--- config.mk ---
export PLATFORM = asap7
export DESIGN_NAME = uart_tx_ext_flat
export DESIGN_NICKNAME = d
export VERILOG_FILES = /design/src/rtl/uart_pkg.sv /design/src/rtl/uart_tx_ext_if.sv /design/src/rtl/uart_tx_fifo.sv /design/src/rtl/uart_tx_ext.sv /design/src/flat_wrapper.sv
export SDC_FILE = /design/constraint.sdc
export NUM_CORES = 1
export LEC_CHECK = 0
export ABC_AREA = 1
export BUFFER_PORTS_ARGS = -buffer_cell BUFx2_ASAP7_75t_R
export CELL_PAD_IN_SITES_DETAIL_PLACEMENT = 1
export CELL_PAD_IN_SITES_GLOBAL_PLACEMENT = 1
export CORE_MARGIN = 1
export CORE_UTILIZATION = 53
export CORNER = BC
export CTS_CLUSTER_SIZE = 24
export DETAILED_ROUTE_END_ITERATION = 12
export PLACE_DENSITY = 0.93
export SYNTH_ARGS = -nofsm -noshare
export SYNTH_HDL_FRONTEND = slang
export SYNTH_HIERARCHICAL = 1
export SYNTH_MINIMUM_KEEP_SIZE = 0
export SYNTH_SLANG_ARGS = --single-unit
export TNS_END_PERCENT = 1
--- constraint.sdc ---
# times in ps, capacitances in fF
create_clock -name clk -period 690 [get_ports clk]
set_input_delay 34.5 -clock clk [delete_from_list [all_inputs] [get_ports clk]]
set_output_delay 34.5 -clock clk [all_outputs]
set_load 2 [all_outputs]
--- src/rtl/uart_pkg.sv ---
// Shared types and helpers for the UART transmitter: parity mode, FSM states
// and the parity-bit calculation.
package uart_pkg;

  localparam int unsigned MAX_DATA_BITS = 9;

  typedef enum logic [1:0] {
    NONE = 2'd0,
    ODD  = 2'd1,
    EVEN = 2'd2
  } parity_t;

  typedef enum logic [2:0] {
    IDLE  = 3'd0,
    START = 3'd1,
    DATA  = 3'd2,
    PAR   = 3'd3,
    STOP  = 3'd4
  } tx_state_t;

  // Callers zero-extend narrower words, which leaves the XOR unchanged.
  function automatic logic par_bit(input logic [MAX_DATA_BITS-1:0] data, input parity_t mode);
    logic x;
    x = ^data;
    return (mode == ODD) ? ~x : x;
  endfunction

endpackage

--- src/rtl/uart_tx_ext_if.sv ---
// Host-side stream, divisor and status bundle for the UART transmitter.
interface uart_tx_ext_if #(
  parameter int unsigned DATA_BITS  = 8,
  parameter int unsigned DIV_W      = 16,
  parameter int unsigned FIFO_DEPTH = 4
);
  localparam int unsigned LVL_W = $clog2(FIFO_DEPTH) + 1;

  logic [DIV_W-1:0]     baud_div;
  logic [DATA_BITS-1:0] in_data;
  logic                 in_valid;
  logic                 in_ready;
  logic                 out_txd;
  logic                 out_busy;
  logic [LVL_W-1:0]     out_level;

  modport master (
    output baud_div, in_data, in_valid,
    input  in_ready, out_txd, out_busy, out_level
  );

  modport slave (
    input  baud_div, in_data, in_valid,
    output in_ready, out_txd, out_busy, out_level
  );
endinterface

--- src/rtl/uart_tx_fifo.sv ---
// Small synchronous FIFO with a combinational head word; the caller guarantees
// push only when not full and pop only when not empty.
module uart_tx_fifo #(
  parameter int unsigned WIDTH = 8,
  parameter int unsigned DEPTH = 4
) (
  input  logic                       clk,
  input  logic                       rst_n,
  input  logic                       push,
  input  logic                       pop,
  input  logic [WIDTH-1:0]           din,
  output logic [WIDTH-1:0]           dout,
  output logic [$clog2(DEPTH):0]     level
);
  localparam int unsigned AW = $clog2(DEPTH);

  logic [WIDTH-1:0] mem [DEPTH];
  logic [AW:0]      wptr;
  logic [AW:0]      rptr;

  // Storage needs no reset; only the pointers define what is valid.
  always_ff @(posedge clk) begin
    if (push) mem[wptr[AW-1:0]] <= din;
  end

  always_ff @(posedge clk or negedge rst_n) begin
    if (!rst_n) begin
      wptr <= '0;
      rptr <= '0;
    end else begin
      if (push) wptr <= wptr + (AW+1)'(1);
      if (pop)  rptr <= rptr + (AW+1)'(1);
    end
  end

  assign dout  = mem[rptr[AW-1:0]];
  assign level = wptr - rptr;

endmodule

--- src/rtl/uart_tx_ext.sv ---
// UART transmitter: buffers words from a ready/valid stream and serialises
// them LSB first with optional parity and 1 or 2 stop bits.
module uart_tx_ext
  import uart_pkg::*;
#(
  parameter int unsigned DATA_BITS  = 8,
  parameter int unsigned PARITY     = 0,
  parameter int unsigned STOP_BITS  = 1,
  parameter int unsigned DIV_W      = 16,
  parameter int unsigned FIFO_DEPTH = 4
) (
  input logic         clk,
  input logic         rst_n,
  uart_tx_ext_if.slave bus
);
  localparam int unsigned LVL_W = $clog2(FIFO_DEPTH) + 1;
  localparam int unsigned CNT_W = $clog2(DATA_BITS + 1);
  localparam parity_t     PMODE = parity_t'(2'(PARITY));

  logic                 push_c;
  logic                 pop_c;
  logic                 load_c;
  logic                 empty_c;
  logic [DATA_BITS-1:0] head;
  logic [LVL_W-1:0]     level;
  logic [LVL_W-1:0]     level_nxt;

  tx_state_t            state_q, state_d;
  logic [DIV_W-1:0]     div_q, div_d;
  logic [DIV_W-1:0]     baud_q, baud_d;
  logic [CNT_W-1:0]     bit_q, bit_d;
  logic [DATA_BITS-1:0] shift_q, shift_d;
  logic                 par_q, par_d;
  logic                 txd_q, txd_d;
  logic                 busy_q, busy_d;

  assign bus.in_ready = (level < LVL_W'(FIFO_DEPTH));
  assign push_c       = bus.in_valid && bus.in_ready;
  assign empty_c      = (level == '0);
  assign level_nxt    = level + LVL_W'(push_c) - LVL_W'(pop_c);

  uart_tx_fifo #(
    .WIDTH (DATA_BITS),
    .DEPTH (FIFO_DEPTH)
  ) u_fifo (
    .clk   (clk),
    .rst_n (rst_n),
    .push  (push_c),
    .pop   (pop_c),
    .din   (bus.in_data),
    .dout  (head),
    .level (level)
  );

  always_ff @(posedge clk or negedge rst_n) begin
    if (!rst_n) begin
      state_q <= IDLE;
      div_q   <= '0;
      baud_q  <= '0;
      bit_q   <= '0;
      shift_q <= '0;
      par_q   <= 1'b0;
      txd_q   <= 1'b1;
      busy_q  <= 1'b0;
    end else begin
      state_q <= state_d;
      div_q   <= div_d;
      baud_q  <= baud_d;
      bit_q   <= bit_d;
      shift_q <= shift_d;
      par_q   <= par_d;
      txd_q   <= txd_d;
      busy_q  <= busy_d;
    end
  end

  // txd is computed for the state being entered so the line is a clean flop.
  always_comb begin
    state_d = state_q;
    div_d   = div_q;
    baud_d  = baud_q;
    bit_d   = bit_q;
    shift_d = shift_q;
    par_d   = par_q;
    txd_d   = txd_q;
    pop_c   = 1'b0;
    load_c  = 1'b0;

    unique case (state_q)
      IDLE: begin
        txd_d  = 1'b1;
        load_c = !empty_c;
      end
      START: begin
        if (baud_q == '0) begin
          state_d = DATA;
          baud_d  = div_q;
          bit_d   = '0;
          txd_d   = shift_q[0];
        end else begin
          baud_d = baud_q - DIV_W'(1);
        end
      end
      DATA: begin
        if (baud_q == '0) begin
          baud_d = div_q;
          if (bit_q == CNT_W'(DATA_BITS - 1)) begin
            bit_d = '0;
            if (PARITY != 0) begin
              state_d = PAR;
              txd_d   = par_q;
            end else begin
              state_d = STOP;
              txd_d   = 1'b1;
            end
          end else begin
            bit_d   = bit_q + CNT_W'(1);
            shift_d = shift_q >> 1;
            txd_d   = shift_q[1];
          end
        end else begin
          baud_d = baud_q - DIV_W'(1);
        end
      end
      PAR: begin
        if (baud_q == '0) begin
          baud_d  = div_q;
          state_d = STOP;
          txd_d   = 1'b1;
        end else begin
          baud_d = baud_q - DIV_W'(1);
        end
      end
      STOP: begin
        if (baud_q == '0) begin
          if (bit_q == CNT_W'(STOP_BITS - 1)) begin
            if (!empty_c) begin
              load_c = 1'b1;
            end else begin
              state_d = IDLE;
              txd_d   = 1'b1;
            end
          end else begin
            bit_d  = bit_q + CNT_W'(1);
            baud_d = div_q;
          end
        end else begin
          baud_d = baud_q - DIV_W'(1);
        end
      end
      default: begin
        state_d = IDLE;
        txd_d   = 1'b1;
      end
    endcase

    // Pop the head word and start a frame; the divisor is captured only here.
    if (load_c) begin
      pop_c   = 1'b1;
      shift_d = head;
      par_d   = par_bit(MAX_DATA_BITS'(head), PMODE);
      div_d   = bus.baud_div;
      baud_d  = bus.baud_div;
      state_d = START;
      txd_d   = 1'b0;
    end

    busy_d = (state_d != IDLE) || (level_nxt != '0);
  end

  assign bus.out_txd   = txd_q;
  assign bus.out_busy  = busy_q;
  assign bus.out_level = level;

endmodule

--- src/flat_wrapper.sv ---
// flat-port wrapper written by rule: the top's interface ports become plain ports
module uart_tx_ext_flat import uart_pkg::*;
#(
  parameter int unsigned DATA_BITS  = 8,
  parameter int unsigned PARITY     = 0,
  parameter int unsigned STOP_BITS  = 1,
  parameter int unsigned DIV_W      = 16,
  parameter int unsigned FIFO_DEPTH = 4
)
  (clk, rst_n, bus_baud_div, bus_in_data, bus_in_valid, bus_in_ready, bus_out_txd, bus_out_busy, bus_out_level);
  uart_tx_ext_if #(.DATA_BITS(DATA_BITS), .DIV_W(DIV_W), .FIFO_DEPTH(FIFO_DEPTH)) bus_i ();
  input logic clk;
  input logic rst_n;
  input wire logic [$bits(bus_i.baud_div)-1:0] bus_baud_div;
  input wire logic [$bits(bus_i.in_data)-1:0] bus_in_data;
  input wire logic [$bits(bus_i.in_valid)-1:0] bus_in_valid;
  output wire logic [$bits(bus_i.in_ready)-1:0] bus_in_ready;
  output wire logic [$bits(bus_i.out_txd)-1:0] bus_out_txd;
  output wire logic [$bits(bus_i.out_busy)-1:0] bus_out_busy;
  output wire logic [$bits(bus_i.out_level)-1:0] bus_out_level;
  assign bus_i.baud_div = bus_baud_div;
  assign bus_i.in_data = bus_in_data;
  assign bus_i.in_valid = bus_in_valid;
  assign bus_in_ready = bus_i.in_ready;
  assign bus_out_txd = bus_i.out_txd;
  assign bus_out_busy = bus_i.out_busy;
  assign bus_out_level = bus_i.out_level;
  uart_tx_ext #(.DATA_BITS(DATA_BITS), .PARITY(PARITY), .STOP_BITS(STOP_BITS), .DIV_W(DIV_W), .FIFO_DEPTH(FIFO_DEPTH)) u_core (.clk(clk), .rst_n(rst_n), .bus(bus_i));
endmodule
==> results.sh, run 1 <==
export IMPL_rsz0062_at_grt="no"
export IMPL_r2r_end="u_core/baud_q[1]"
export IMPL_r2r_slack_ps=205
export IMPL_syn_inst=630
export IMPL_drc=0
export IMPL_grt_ovfl_total=0
export IMPL_finalCritPeriodShare_pct=70.3
export IMPL_drive_above_1_share_pct=21.3
export IMPL_numCtsBuffers=9
export IMPL_netlist_area_um2=85.6
export IMPL_cts_resized=0
export IMPL_p_leak_nw=50.2
export IMPL_skew_ps=3.47
export IMPL_crit_end="u_core/baud_q[1]"
export IMPL_synthTopCellsByCount="OAI21x1, NAND2x1, INVx1"
export IMPL_clock_fmax_ghz=2.06
export IMPL_syn_to_final_growth_pct=8.76
export IMPL_ir_worst_vdd_v=0.00253
export IMPL_cts_root_buf="BUFx4"
export IMPL_io_buffers=32
export IMPL_power_density_nw_per_um2=8840
export IMPL_cp_required_ps=726
export IMPL_first_pass_iters=3
export IMPL_drtIter0Drc=126
export IMPL_synth_xor_area_share_pct=3.56
export IMPL_hold_viol_final=0
export IMPL_synthArstFlopShare_pct=63.2
export IMPL_clk_latency_ps=49
export IMPL_p_total_mw=0.822
export IMPL_cts_buffer_depth=2
export IMPL_dp_cells=784
export IMPL_finalSetupViolCount=0
export IMPL_maxSlewViolCount=0
export IMPL_outcome="complete, no violations"
export IMPL_final_cell_count_no_fill=814
export IMPL_seq_area_frac_synth_pct=35.3
export IMPL_start_util_pct=54.5
export IMPL_synthSimpleGateAreaFrac_pct=31.6
export IMPL_dieArea_um2=216
export IMPL_vias=5421
export IMPL_dp_slack_ps=223
export IMPL_synth_area_per_cell_um2=0.136
export IMPL_htreeDepth=3
export IMPL_max_cap_violations=0
export IMPL_routed_wl_mm=1.59
export IMPL_synth_top_area_share_pct=24.4
export IMPL_coreArea_um2=157
export IMPL_setup_tns_final_ps=0
export IMPL_startpoint_type="flop"
export IMPL_worstMarginPinSlew_ps=205
export IMPL_critPathKind="flop to flop"
export IMPL_synthAdderAreaFrac_pct=0.239
export IMPL_r2r_start="u_core/u_fifo/wptr[0]"
export IMPL_yosysMostFrequentCell="OAI21x1"
export IMPL_worstSetupStartpoint="u_core/u_fifo/wptr[0]"
export IMPL_row_count=46
export IMPL_synthDistinctLibCells=34
export IMPL_yosys_warnings=34
export IMPL_hp_class="input pin to flop"
export IMPL_synth_seq_cells=87
export IMPL_relSlewSlack_pct=36.0
export IMPL_chipHeight_um=14.7
export IMPL_wl_per_cell_um=1.95
export IMPL_endpoint_kind="flop"
export IMPL_finalWorstSetupSlack_ps=205
export IMPL_synth_area_leaders="DFFASRHQNx1, OAI21x1, DFFHQNx1"
export IMPL_synthFlopType="DFFASRHQNx1"
export IMPL_cts_tree="done"
export IMPL_antennaDiodeCount=0
export IMPL_r2r_cells=15
export IMPL_die_w_um=14.7
export IMPL_worst_path_max_fanout=17
export IMPL_io_pins=33
export IMPL_numClockSinks=87
export IMPL_dp_final_hpwl_mm=1.17
export IMPL_nets=745
export IMPL_track_usage_pct=9.50
export IMPL_grt_pass1_vias=5350
export IMPL_synth_compound_area_share_pct=21.5
export IMPL_synth_comb_area_leader="simple AND/OR/NAND/NOR gates"
export IMPL_viasPerCell=6.66
export IMPL_min_period_ps=485
export IMPL_ant_nets=0
export IMPL_grt_pass1_wl_mm=2.61
export IMPL_grt_max_degree=56
export IMPL_place_gp_congestion=0.533
export IMPL_synth_area_leader_cell="DFFASRHQNx1"
export IMPL_clk_pin_slew_worst_paths_ps=20
export IMPL_critPathArrivalTime_ps=521
[how the worst min path moves through the flow]
stage,depth (start not counted),start,end
3_3_place_gp,1,u_core/div_q[2],u_core/div_q[2]
2_1_floorplan,0,rst_n,u_core/bus.out_txd
4_1_cts,3,bus_baud_div[3],u_core/div_q[3]
5_1_grt,3,bus_baud_div[13],u_core/div_q[13]
6_report,3,bus_baud_div[12],u_core/div_q[12]
3_5_place_dp,1,u_core/div_q[7],u_core/div_q[7]
[cells in the final DEF (no fill, tap or decap), drive strengths merged]
master,count
NAND2,119
OAI21,118
INV,86
NOR2,80
BUF,62
DFFASRHQN,55
TIEHI,55
DFFHQN,32
NAND3,31
XOR2,15
AND2,14
AOI21,13
OA21,10
AO21,9
OAI22,7
AND3,4
XNOR2,4
NOR3,3
OA22,1
AOI22,1
OR2,1
OR3,1
FA,1
[layout make-up]
cell class / count / area [um^2]
Tap cell: 92 / 2.68
Fill cell: 1151 / 63.9
Tie cell: 55 / 2.41
Sequential cell: 87 / 30.2
Inverter: 84 / 3.83
Clock inverter: 2 / 0.175
Clock buffer: 14 / 1.57
Timing Repair Buffer: 48 / 3.53
Multi-Input combinational cell: 432 / 48.7
[flip-flops by register name (all words and copies together) (netlist names)]
signal,flops
u_core/u_fifo/rptr,3
u_core/bit_q,4
u_core/state_q,3
u_core/bus.out_busy,1
u_core/u_fifo/wptr,3
u_core/u_fifo/mem,32
u_core/baud_q,16
u_core/shift_q,8
u_core/div_q,16
u_core/bus.out_txd,1
[metal layers]
layer	wire length (um)	part of all wire [%]	track usage [%]	vias to the layer above
M1	-	-	-	2105
M2	623	39	21.8	3093
M3	826	52	19.8	193
M4	105	6.6	2.29	30
M5	31	2.0	2.31	0
M6	0	0	0	0
M7	0	0	0	-
[through the flow]
stage	hold WS [ps]	instance area, um^2	utilization [%]
after floorplan	8.71	87.9	-
after global placement	37.7	90.3	57.5
after detailed placement	38.0	90.3	57.5
after CTS	0.0474	92.8	59.1
after global routing	0.0237	93.0	59.3
final	2.71	93.0	59.3
[timing repair]
item,CTS,global route
endpoints found under the hold margin,10,4
setup buffers,0,0
hold buffers,10,4
[critical path: stages, from the launching register on]
cell and delay (ps):
DFFASRHQNx1 96, INVx2 35, NOR2x1 16, FAx1 25, XOR2x2 32, XNOR2x2 23, NOR2x1 12, AND2x2 22
AND2x2 16, INVx1 7, NOR2x1 9, OAI21x1 17, NOR2x2 38, NAND2x2 74, NAND2x1 14, NAND2x1 11
[power by group]
group	internal, mW	switching [mW]
clock network	0.0566	0.0665
logic	0.158	0.240
registers	0.243	0.0585
total	0.457	0.365
[kinds of logic after synthesis]
| group | Yosys count |
|---|---|
| buf+inv | 109 |
| simple gates | 253 |
| fa+ha+maj | 1 |
| other cells | 2 |
| xor+xnor | 19 |
| flops | 87 |
| compound gates | 159 |
No activity file was read; power rests on OpenSTA's default activity.
==> inputs of run 2 (changes only) <==
CORE_UTILIZATION = 50   (was 53)
PLACE_DENSITY = 0.89   (was 0.93)
clock period = 470 ps   (was 690 ps; I/O delays follow)
==> run 2 against run 1 <==
Effect of this change:
- clock skew decreased by 0.43 ps
- global-route usage decreased by 0.63 points
- combinational power increased by 52%
- design area increased by 1.5%
- non-clock buffer count increased by 21
- clock-buffer cell count unchanged
==> results.sh, run 2 (synthesized netlist as in run 1, its figures left out) <==
export IMPL_dp_cells=791
export IMPL_nets=766
export IMPL_largest_reg_flops=32
export IMPL_worstMarginPinSlew_ps=191
export IMPL_skew_ps=3.04
export IMPL_row_count=48
export IMPL_setup_tns_final_ps=0
export IMPL_crit_family="simple AND/OR/NAND/NOR gates"
export IMPL_worst_path_max_fanout=19
export IMPL_outcome="complete, no violations"
export IMPL_syn_to_final_growth_pct=10.4
export IMPL_relSlewSlack_pct=40.2
export IMPL_p_leak_nw=51.0
export IMPL_path_common_cell="NOR2x1"
export IMPL_layout_common_cells="OAI21x1, NAND2x1, INVx1, NOR2x1, BUFx2"
export IMPL_fill_cells=1193
export IMPL_numClockSinks=87
export IMPL_numCtsBuffers=9
export IMPL_cts_tree="done"
export IMPL_htreeDepth=3
export IMPL_io_buffers=32
export IMPL_clk_pin_slew_worst_paths_ps=19
export IMPL_maxSlewViolCount=0
export IMPL_viasPerCell=6.44
export IMPL_dp_final_hpwl_mm=1.12
export IMPL_final_common_cell="OAI21x1"
export IMPL_first_pass_iters=2
export IMPL_slowest_delay_ps=78
export IMPL_min_period_ps=407
export IMPL_grt_max_degree=56
export IMPL_cts_setup_buffers=0
export IMPL_coreArea_um2=169
export IMPL_finalSetupViolCount=0
export IMPL_routed_wl_mm=1.55
export IMPL_vias=5402
export IMPL_critPathKind="flop to flop"
export IMPL_startpoint_type="flop"
export IMPL_worst_path_buf_inv=2
export IMPL_r2r_cells=14
export IMPL_grt_ovfl_total=0
export IMPL_io_pins=33
export IMPL_clock_fmax_ghz=2.46
export IMPL_final_cell_count_no_fill=839
export IMPL_start_util_pct=50.7
export IMPL_rsz0062_at_grt="no"
export IMPL_slowest_stage="NAND2x2"
export IMPL_hp_class="input pin to flop"
export IMPL_dieArea_um2=227
export IMPL_power_density_nw_per_um2=12600
export IMPL_hold_viol_final=0
export IMPL_die_w_um=15.1
export IMPL_max_cap_violations=0
export IMPL_drive_above_1_share_pct=23.6
export IMPL_grt_pass1_vias=5460
export IMPL_place_gp_congestion=0.509
export IMPL_wl_per_cell_um=1.85
export IMPL_drc=0
export IMPL_chipHeight_um=15.1
export IMPL_cp_required_ps=505
export IMPL_cp_cell_sequence="INVx2 -> NOR2x1 -> FAx1 -> XOR2x2 -> XNOR2x2 -> NOR2x1 -> AND2x2 -> NOR2x1 -> INVx1 -> AOI21x1 -> NOR2x2 -> NAND2x2 -> NAND2x1 -> NAND2x1"
export IMPL_ir_worst_vdd_v=0.00418
export IMPL_cts_buffer_depth=2
export IMPL_cts_root_buf="BUFx4"
export IMPL_whs_path_depth=4
export IMPL_track_usage_pct=8.88
export IMPL_critical_path_depth=14
export IMPL_antennaDiodeCount=0
export IMPL_finalCritPeriodShare_pct=86.6
export IMPL_drtIter0Drc=72
export IMPL_clk_latency_ps=49
export IMPL_endpoint_kind="flop"
export IMPL_grt_pass1_wl_mm=2.62
export IMPL_ant_nets=0
export IMPL_critPathArrivalTime_ps=442
[run 2: cell types whose count changed in the layout (fill, tap and decap cells not counted), sizes merged]
cell	delta
BUF	+21
[run 2: worst paths after layout]
check | from | end | slack (ps)
worst max-delay path | u_core/u_fifo/wptr[0] | u_core/baud_q[0] | 63
worst min-delay path | bus_baud_div[9] | u_core/div_q[9] | 1
worst max register to register | u_core/u_fifo/wptr[0] | u_core/baud_q[0] | 63
worst min register to register | u_core/div_q[0] | u_core/div_q[0] | 38
max in group asynchronous | rst_n | u_core/bus.out_txd | 385
min in group asynchronous | rst_n | u_core/div_q[3] | 6
[run 2: metrics by stage]
step | hold slack [ps] | worst slack, ps | instance area [um^2] | power (mW) | utilization [%]
3_3_place_gp | 37.6 | 83.1 | 90.7 | 1.02 | 53.8
4_1_cts | 0.189 | 69.1 | 94.4 | 1.19 | 56.0
3_5_place_dp | 37.9 | 74.3 | 90.7 | 1.03 | 53.8
2_1_floorplan | -2.29 | 87.4 | 87.9 | 0.990 | -
6_report | 1.31 | 62.9 | 94.5 | 1.19 | 56.0
5_1_grt | 0.158 | 47.7 | 94.5 | 1.23 | 56.0
[run 2: timing repair]
item / in CTS / in global routing
gates resized for setup: 0 / 0
endpoints found under the hold margin: 48 / 1
hold buffers: 31 / 1
[run 2: routing by layer]
| metal | global-route usage, % | part of all wire [%] | wire length, um |
|---|---|---|---|
| M7 | 0 | 0 | 0 |
| M6 | 0 | 0 | 0 |
| M5 | 2.79 | 2.6 | 40 |
| M4 | 1.53 | 5.0 | 77 |
| M3 | 18.6 | 53 | 817 |
| M2 | 20.2 | 40 | 615 |
[run 2: report_power, final]
part | internal, mW | switching [mW] | total [mW]
logic | 0.235 | 0.369 | 0.604
clock network | 0.0648 | 0.0960 | 0.161
registers | 0.357 | 0.0678 | 0.424
total | 0.656 | 0.533 | 1.19
[run 2: layout make-up]
cell class	instances	area (um^2)	share of cell area (%)
multi-input cells	432	48.7	51.5
flip-flops and latches	87	30.2	31.9
repair buffers	69	5.10	5.40
inverters	84	3.83	4.06
well taps	96	2.80	2.96
tie cells	55	2.41	2.55
clock buffers	14	1.34	1.42
clock inverters	2	0.131	0.139
[run 2: tightest hold or removal path, cell delays in order]
cell	delay (ps)
BUFx2	10
BUFx2	12
NAND2x1	11
OAI21x1	7
==> inputs of run 3 (changes only) <==
CORE_UTILIZATION = 37   (was 50)
PLACE_DENSITY = 0.71   (was 0.89)
==> run 3 against run 2 <==
Effect of this change:
- global-route usage shrank 1.9 points
- sequential power is essentially flat
- first-iteration DRC count up 2.8%
- critical endpoint is now u_core/baud_q[8]
- highest routed layer unchanged
- critical path depth is 1 higher
- largest power group unchanged
- clock power up 9%
- utilization decreased by 14 points
==> results.sh, run 3 (synthesized netlist as in run 1, its figures left out) <==
export IMPL_vias=5458
export IMPL_first_pass_iters=3
export IMPL_numClockSinks=87
export IMPL_grt_pass1_wl_mm=2.70
export IMPL_cts_tree="done"
export IMPL_dp_final_hpwl_mm=1.22
export IMPL_drc=0
export IMPL_grt_max_degree=56
export IMPL_wl_m3_um=845
export IMPL_rsz0062_at_grt="no"
export IMPL_ant_nets=0
export IMPL_hold_viol_final=0
export IMPL_numCtsBuffers=9
export IMPL_start_util_pct=37.3
export IMPL_dp_cells=810
export IMPL_place_area_um2=91.4
export IMPL_cts_root_buf="BUFx4"
export IMPL_die_w_um=17.2
export IMPL_max_cap_violations=0
export IMPL_io_pins=33
export IMPL_dieArea_um2=296
export IMPL_viasPerCell=6.35
export IMPL_row_count=56
export IMPL_grt_ovfl_total=0
export IMPL_final_cell_count_no_fill=859
export IMPL_power_density_nw_per_um2=12600
export IMPL_hp_class="input pin to flop"
export IMPL_worst_path_max_fanout=30
export IMPL_grt_pass1_vias=5562
export IMPL_final_common_cell="OAI21x1"
export IMPL_cp_required_ps=514
export IMPL_wl_m2_um=687
export IMPL_routed_wl_mm=1.64
export IMPL_startpoint_type="flop"
export IMPL_maxSlewViolCount=0
export IMPL_setup_tns_final_ps=0
export IMPL_largest_reg_flops=32
export IMPL_worstMarginPinSlew_ps=197
export IMPL_dr_wl_m4_um=65
export IMPL_clock_fmax_ghz=2.52
export IMPL_place_gp_congestion=0.550
export IMPL_syn_to_final_growth_pct=11.6
export IMPL_p_total_mw=1.20
export IMPL_cts_setup_buffers=0
export IMPL_cts_buffer_depth=2
export IMPL_track_usage_pct=7.01
export IMPL_chipHeight_um=17.2
export IMPL_nets=770
export IMPL_min_period_ps=397
export IMPL_coreArea_um2=229
export IMPL_wl_per_cell_um=1.91
export IMPL_htreeDepth=3
export IMPL_drtIter0Drc=74
export IMPL_skew_ps=3.79
export IMPL_critPathArrivalTime_ps=441
export IMPL_clk_pin_slew_worst_paths_ps=20
export IMPL_finalSetupViolCount=0
export IMPL_finalCritPeriodShare_pct=84.4
export IMPL_drive_above_1_share_pct=24.0
export IMPL_endpoint_kind="flop"
export IMPL_ir_worst_vdd_v=0.00463
export IMPL_outcome="complete, no violations"
export IMPL_antennaDiodeCount=0
export IMPL_p_leak_nw=51.6
export IMPL_relSlewSlack_pct=38.4
export IMPL_fin_area_um2=95.5
export IMPL_io_buffers=32
export IMPL_layout_common_cells="OAI21x1, NAND2x1, INVx1, NOR2x1, BUFx2"
export IMPL_clk_latency_ps=49
export IMPL_critPathKind="flop to flop"
==> run 3: changes by cell type in the layout (fill, tap and decap cells not counted) <==
cell and delta:
INVx2 -1, INVx5 +1, INVx4 +1, INVx3 +1
BUFx12 +1, BUFx2 -1, BUFx3 +2
==> run 3: path summary, 6_finish.rpt <==
check                                 startpoint                 end  slack (ps)  cells past startpoint
max                        u_core/u_fifo/rptr[1]    u_core/baud_q[8]          73                     15
min reg2reg                      u_core/div_q[0]     u_core/div_q[0]          38                      1
max in group asynchronous                  rst_n  u_core/bus.out_txd         389                      1
min in group asynchronous                  rst_n     u_core/div_q[3]          11                      1
max reg2reg                u_core/u_fifo/rptr[1]    u_core/baud_q[8]          73                     15
min                              bus_baud_div[6]     u_core/div_q[6]           2                      4
==> run 3: layer usage <==
layer / up-vias / track usage (%) / part of all wire [%]
M6: 0 / 0 / 0
M3: 145 / 14.6 / 52
M1: 2155 / - / -
M4: 38 / 1.02 / 4.0
M7: - / 0 / 0
M2: 3120 / 16.2 / 42
M5: 0 / 2.17 / 2.6
==> run 3: layout make-up <==
| class | count | area [um^2] |
|---|---|---|
| clock buffer | 12 | 1.34 |
| fill | 1406 | 134 |
| tap | 112 | 3.27 |
| sequential | 87 | 30.2 |
| clock inverter | 4 | 0.335 |
| timing repair buffer | 73 | 5.44 |
| multi-input combinational | 432 | 48.7 |
| inverter | 84 | 3.83 |
| tie | 55 | 2.41 |
==> run 3: stage by stage <==
step / hold WS, ps / setup WS (ps) / util (%)
6_report: 2.12 / 73.2 / 41.6
3_3_place_gp: 37.4 / 99.1 / 39.8
4_1_cts: 0.0326 / 88.0 / 41.6
3_5_place_dp: 37.9 / 91.5 / 39.8
5_1_grt: 0.179 / 63.8 / 41.6
2_1_floorplan: -2.29 / 87.4 / -
==> run 3: worst max-delay path, stage by stage, from the launching register on <==
cell and delay [ps]:
DFFASRHQNx1 42, BUFx3 28, INVx4 20, FAx1 24, XOR2x2 30, XNOR2x2 28, NOR2x1 11, AND2x2 19
NOR2x1 11, INVx1 18, AOI21x1 17, BUFx3 33, NAND2x1 36, OAI21x1 17, NAND2x2 15, NAND2x2 7
==> run 3: timing repair <==
item                       4_1_cts  5_1_grt
gates resized for setup          0        0
setup endpoints to repair        0        0
hold buffers                    33        0
hold endpoints to repair        48        0
==> run 3: report_power, final <==
part           internal [mW]  switching (mW)  leakage (nW)
sequential             0.356          0.0671          11.4
combinational          0.235           0.367          38.9
clock                 0.0733           0.103          1.29
total                  0.665           0.538          51.6
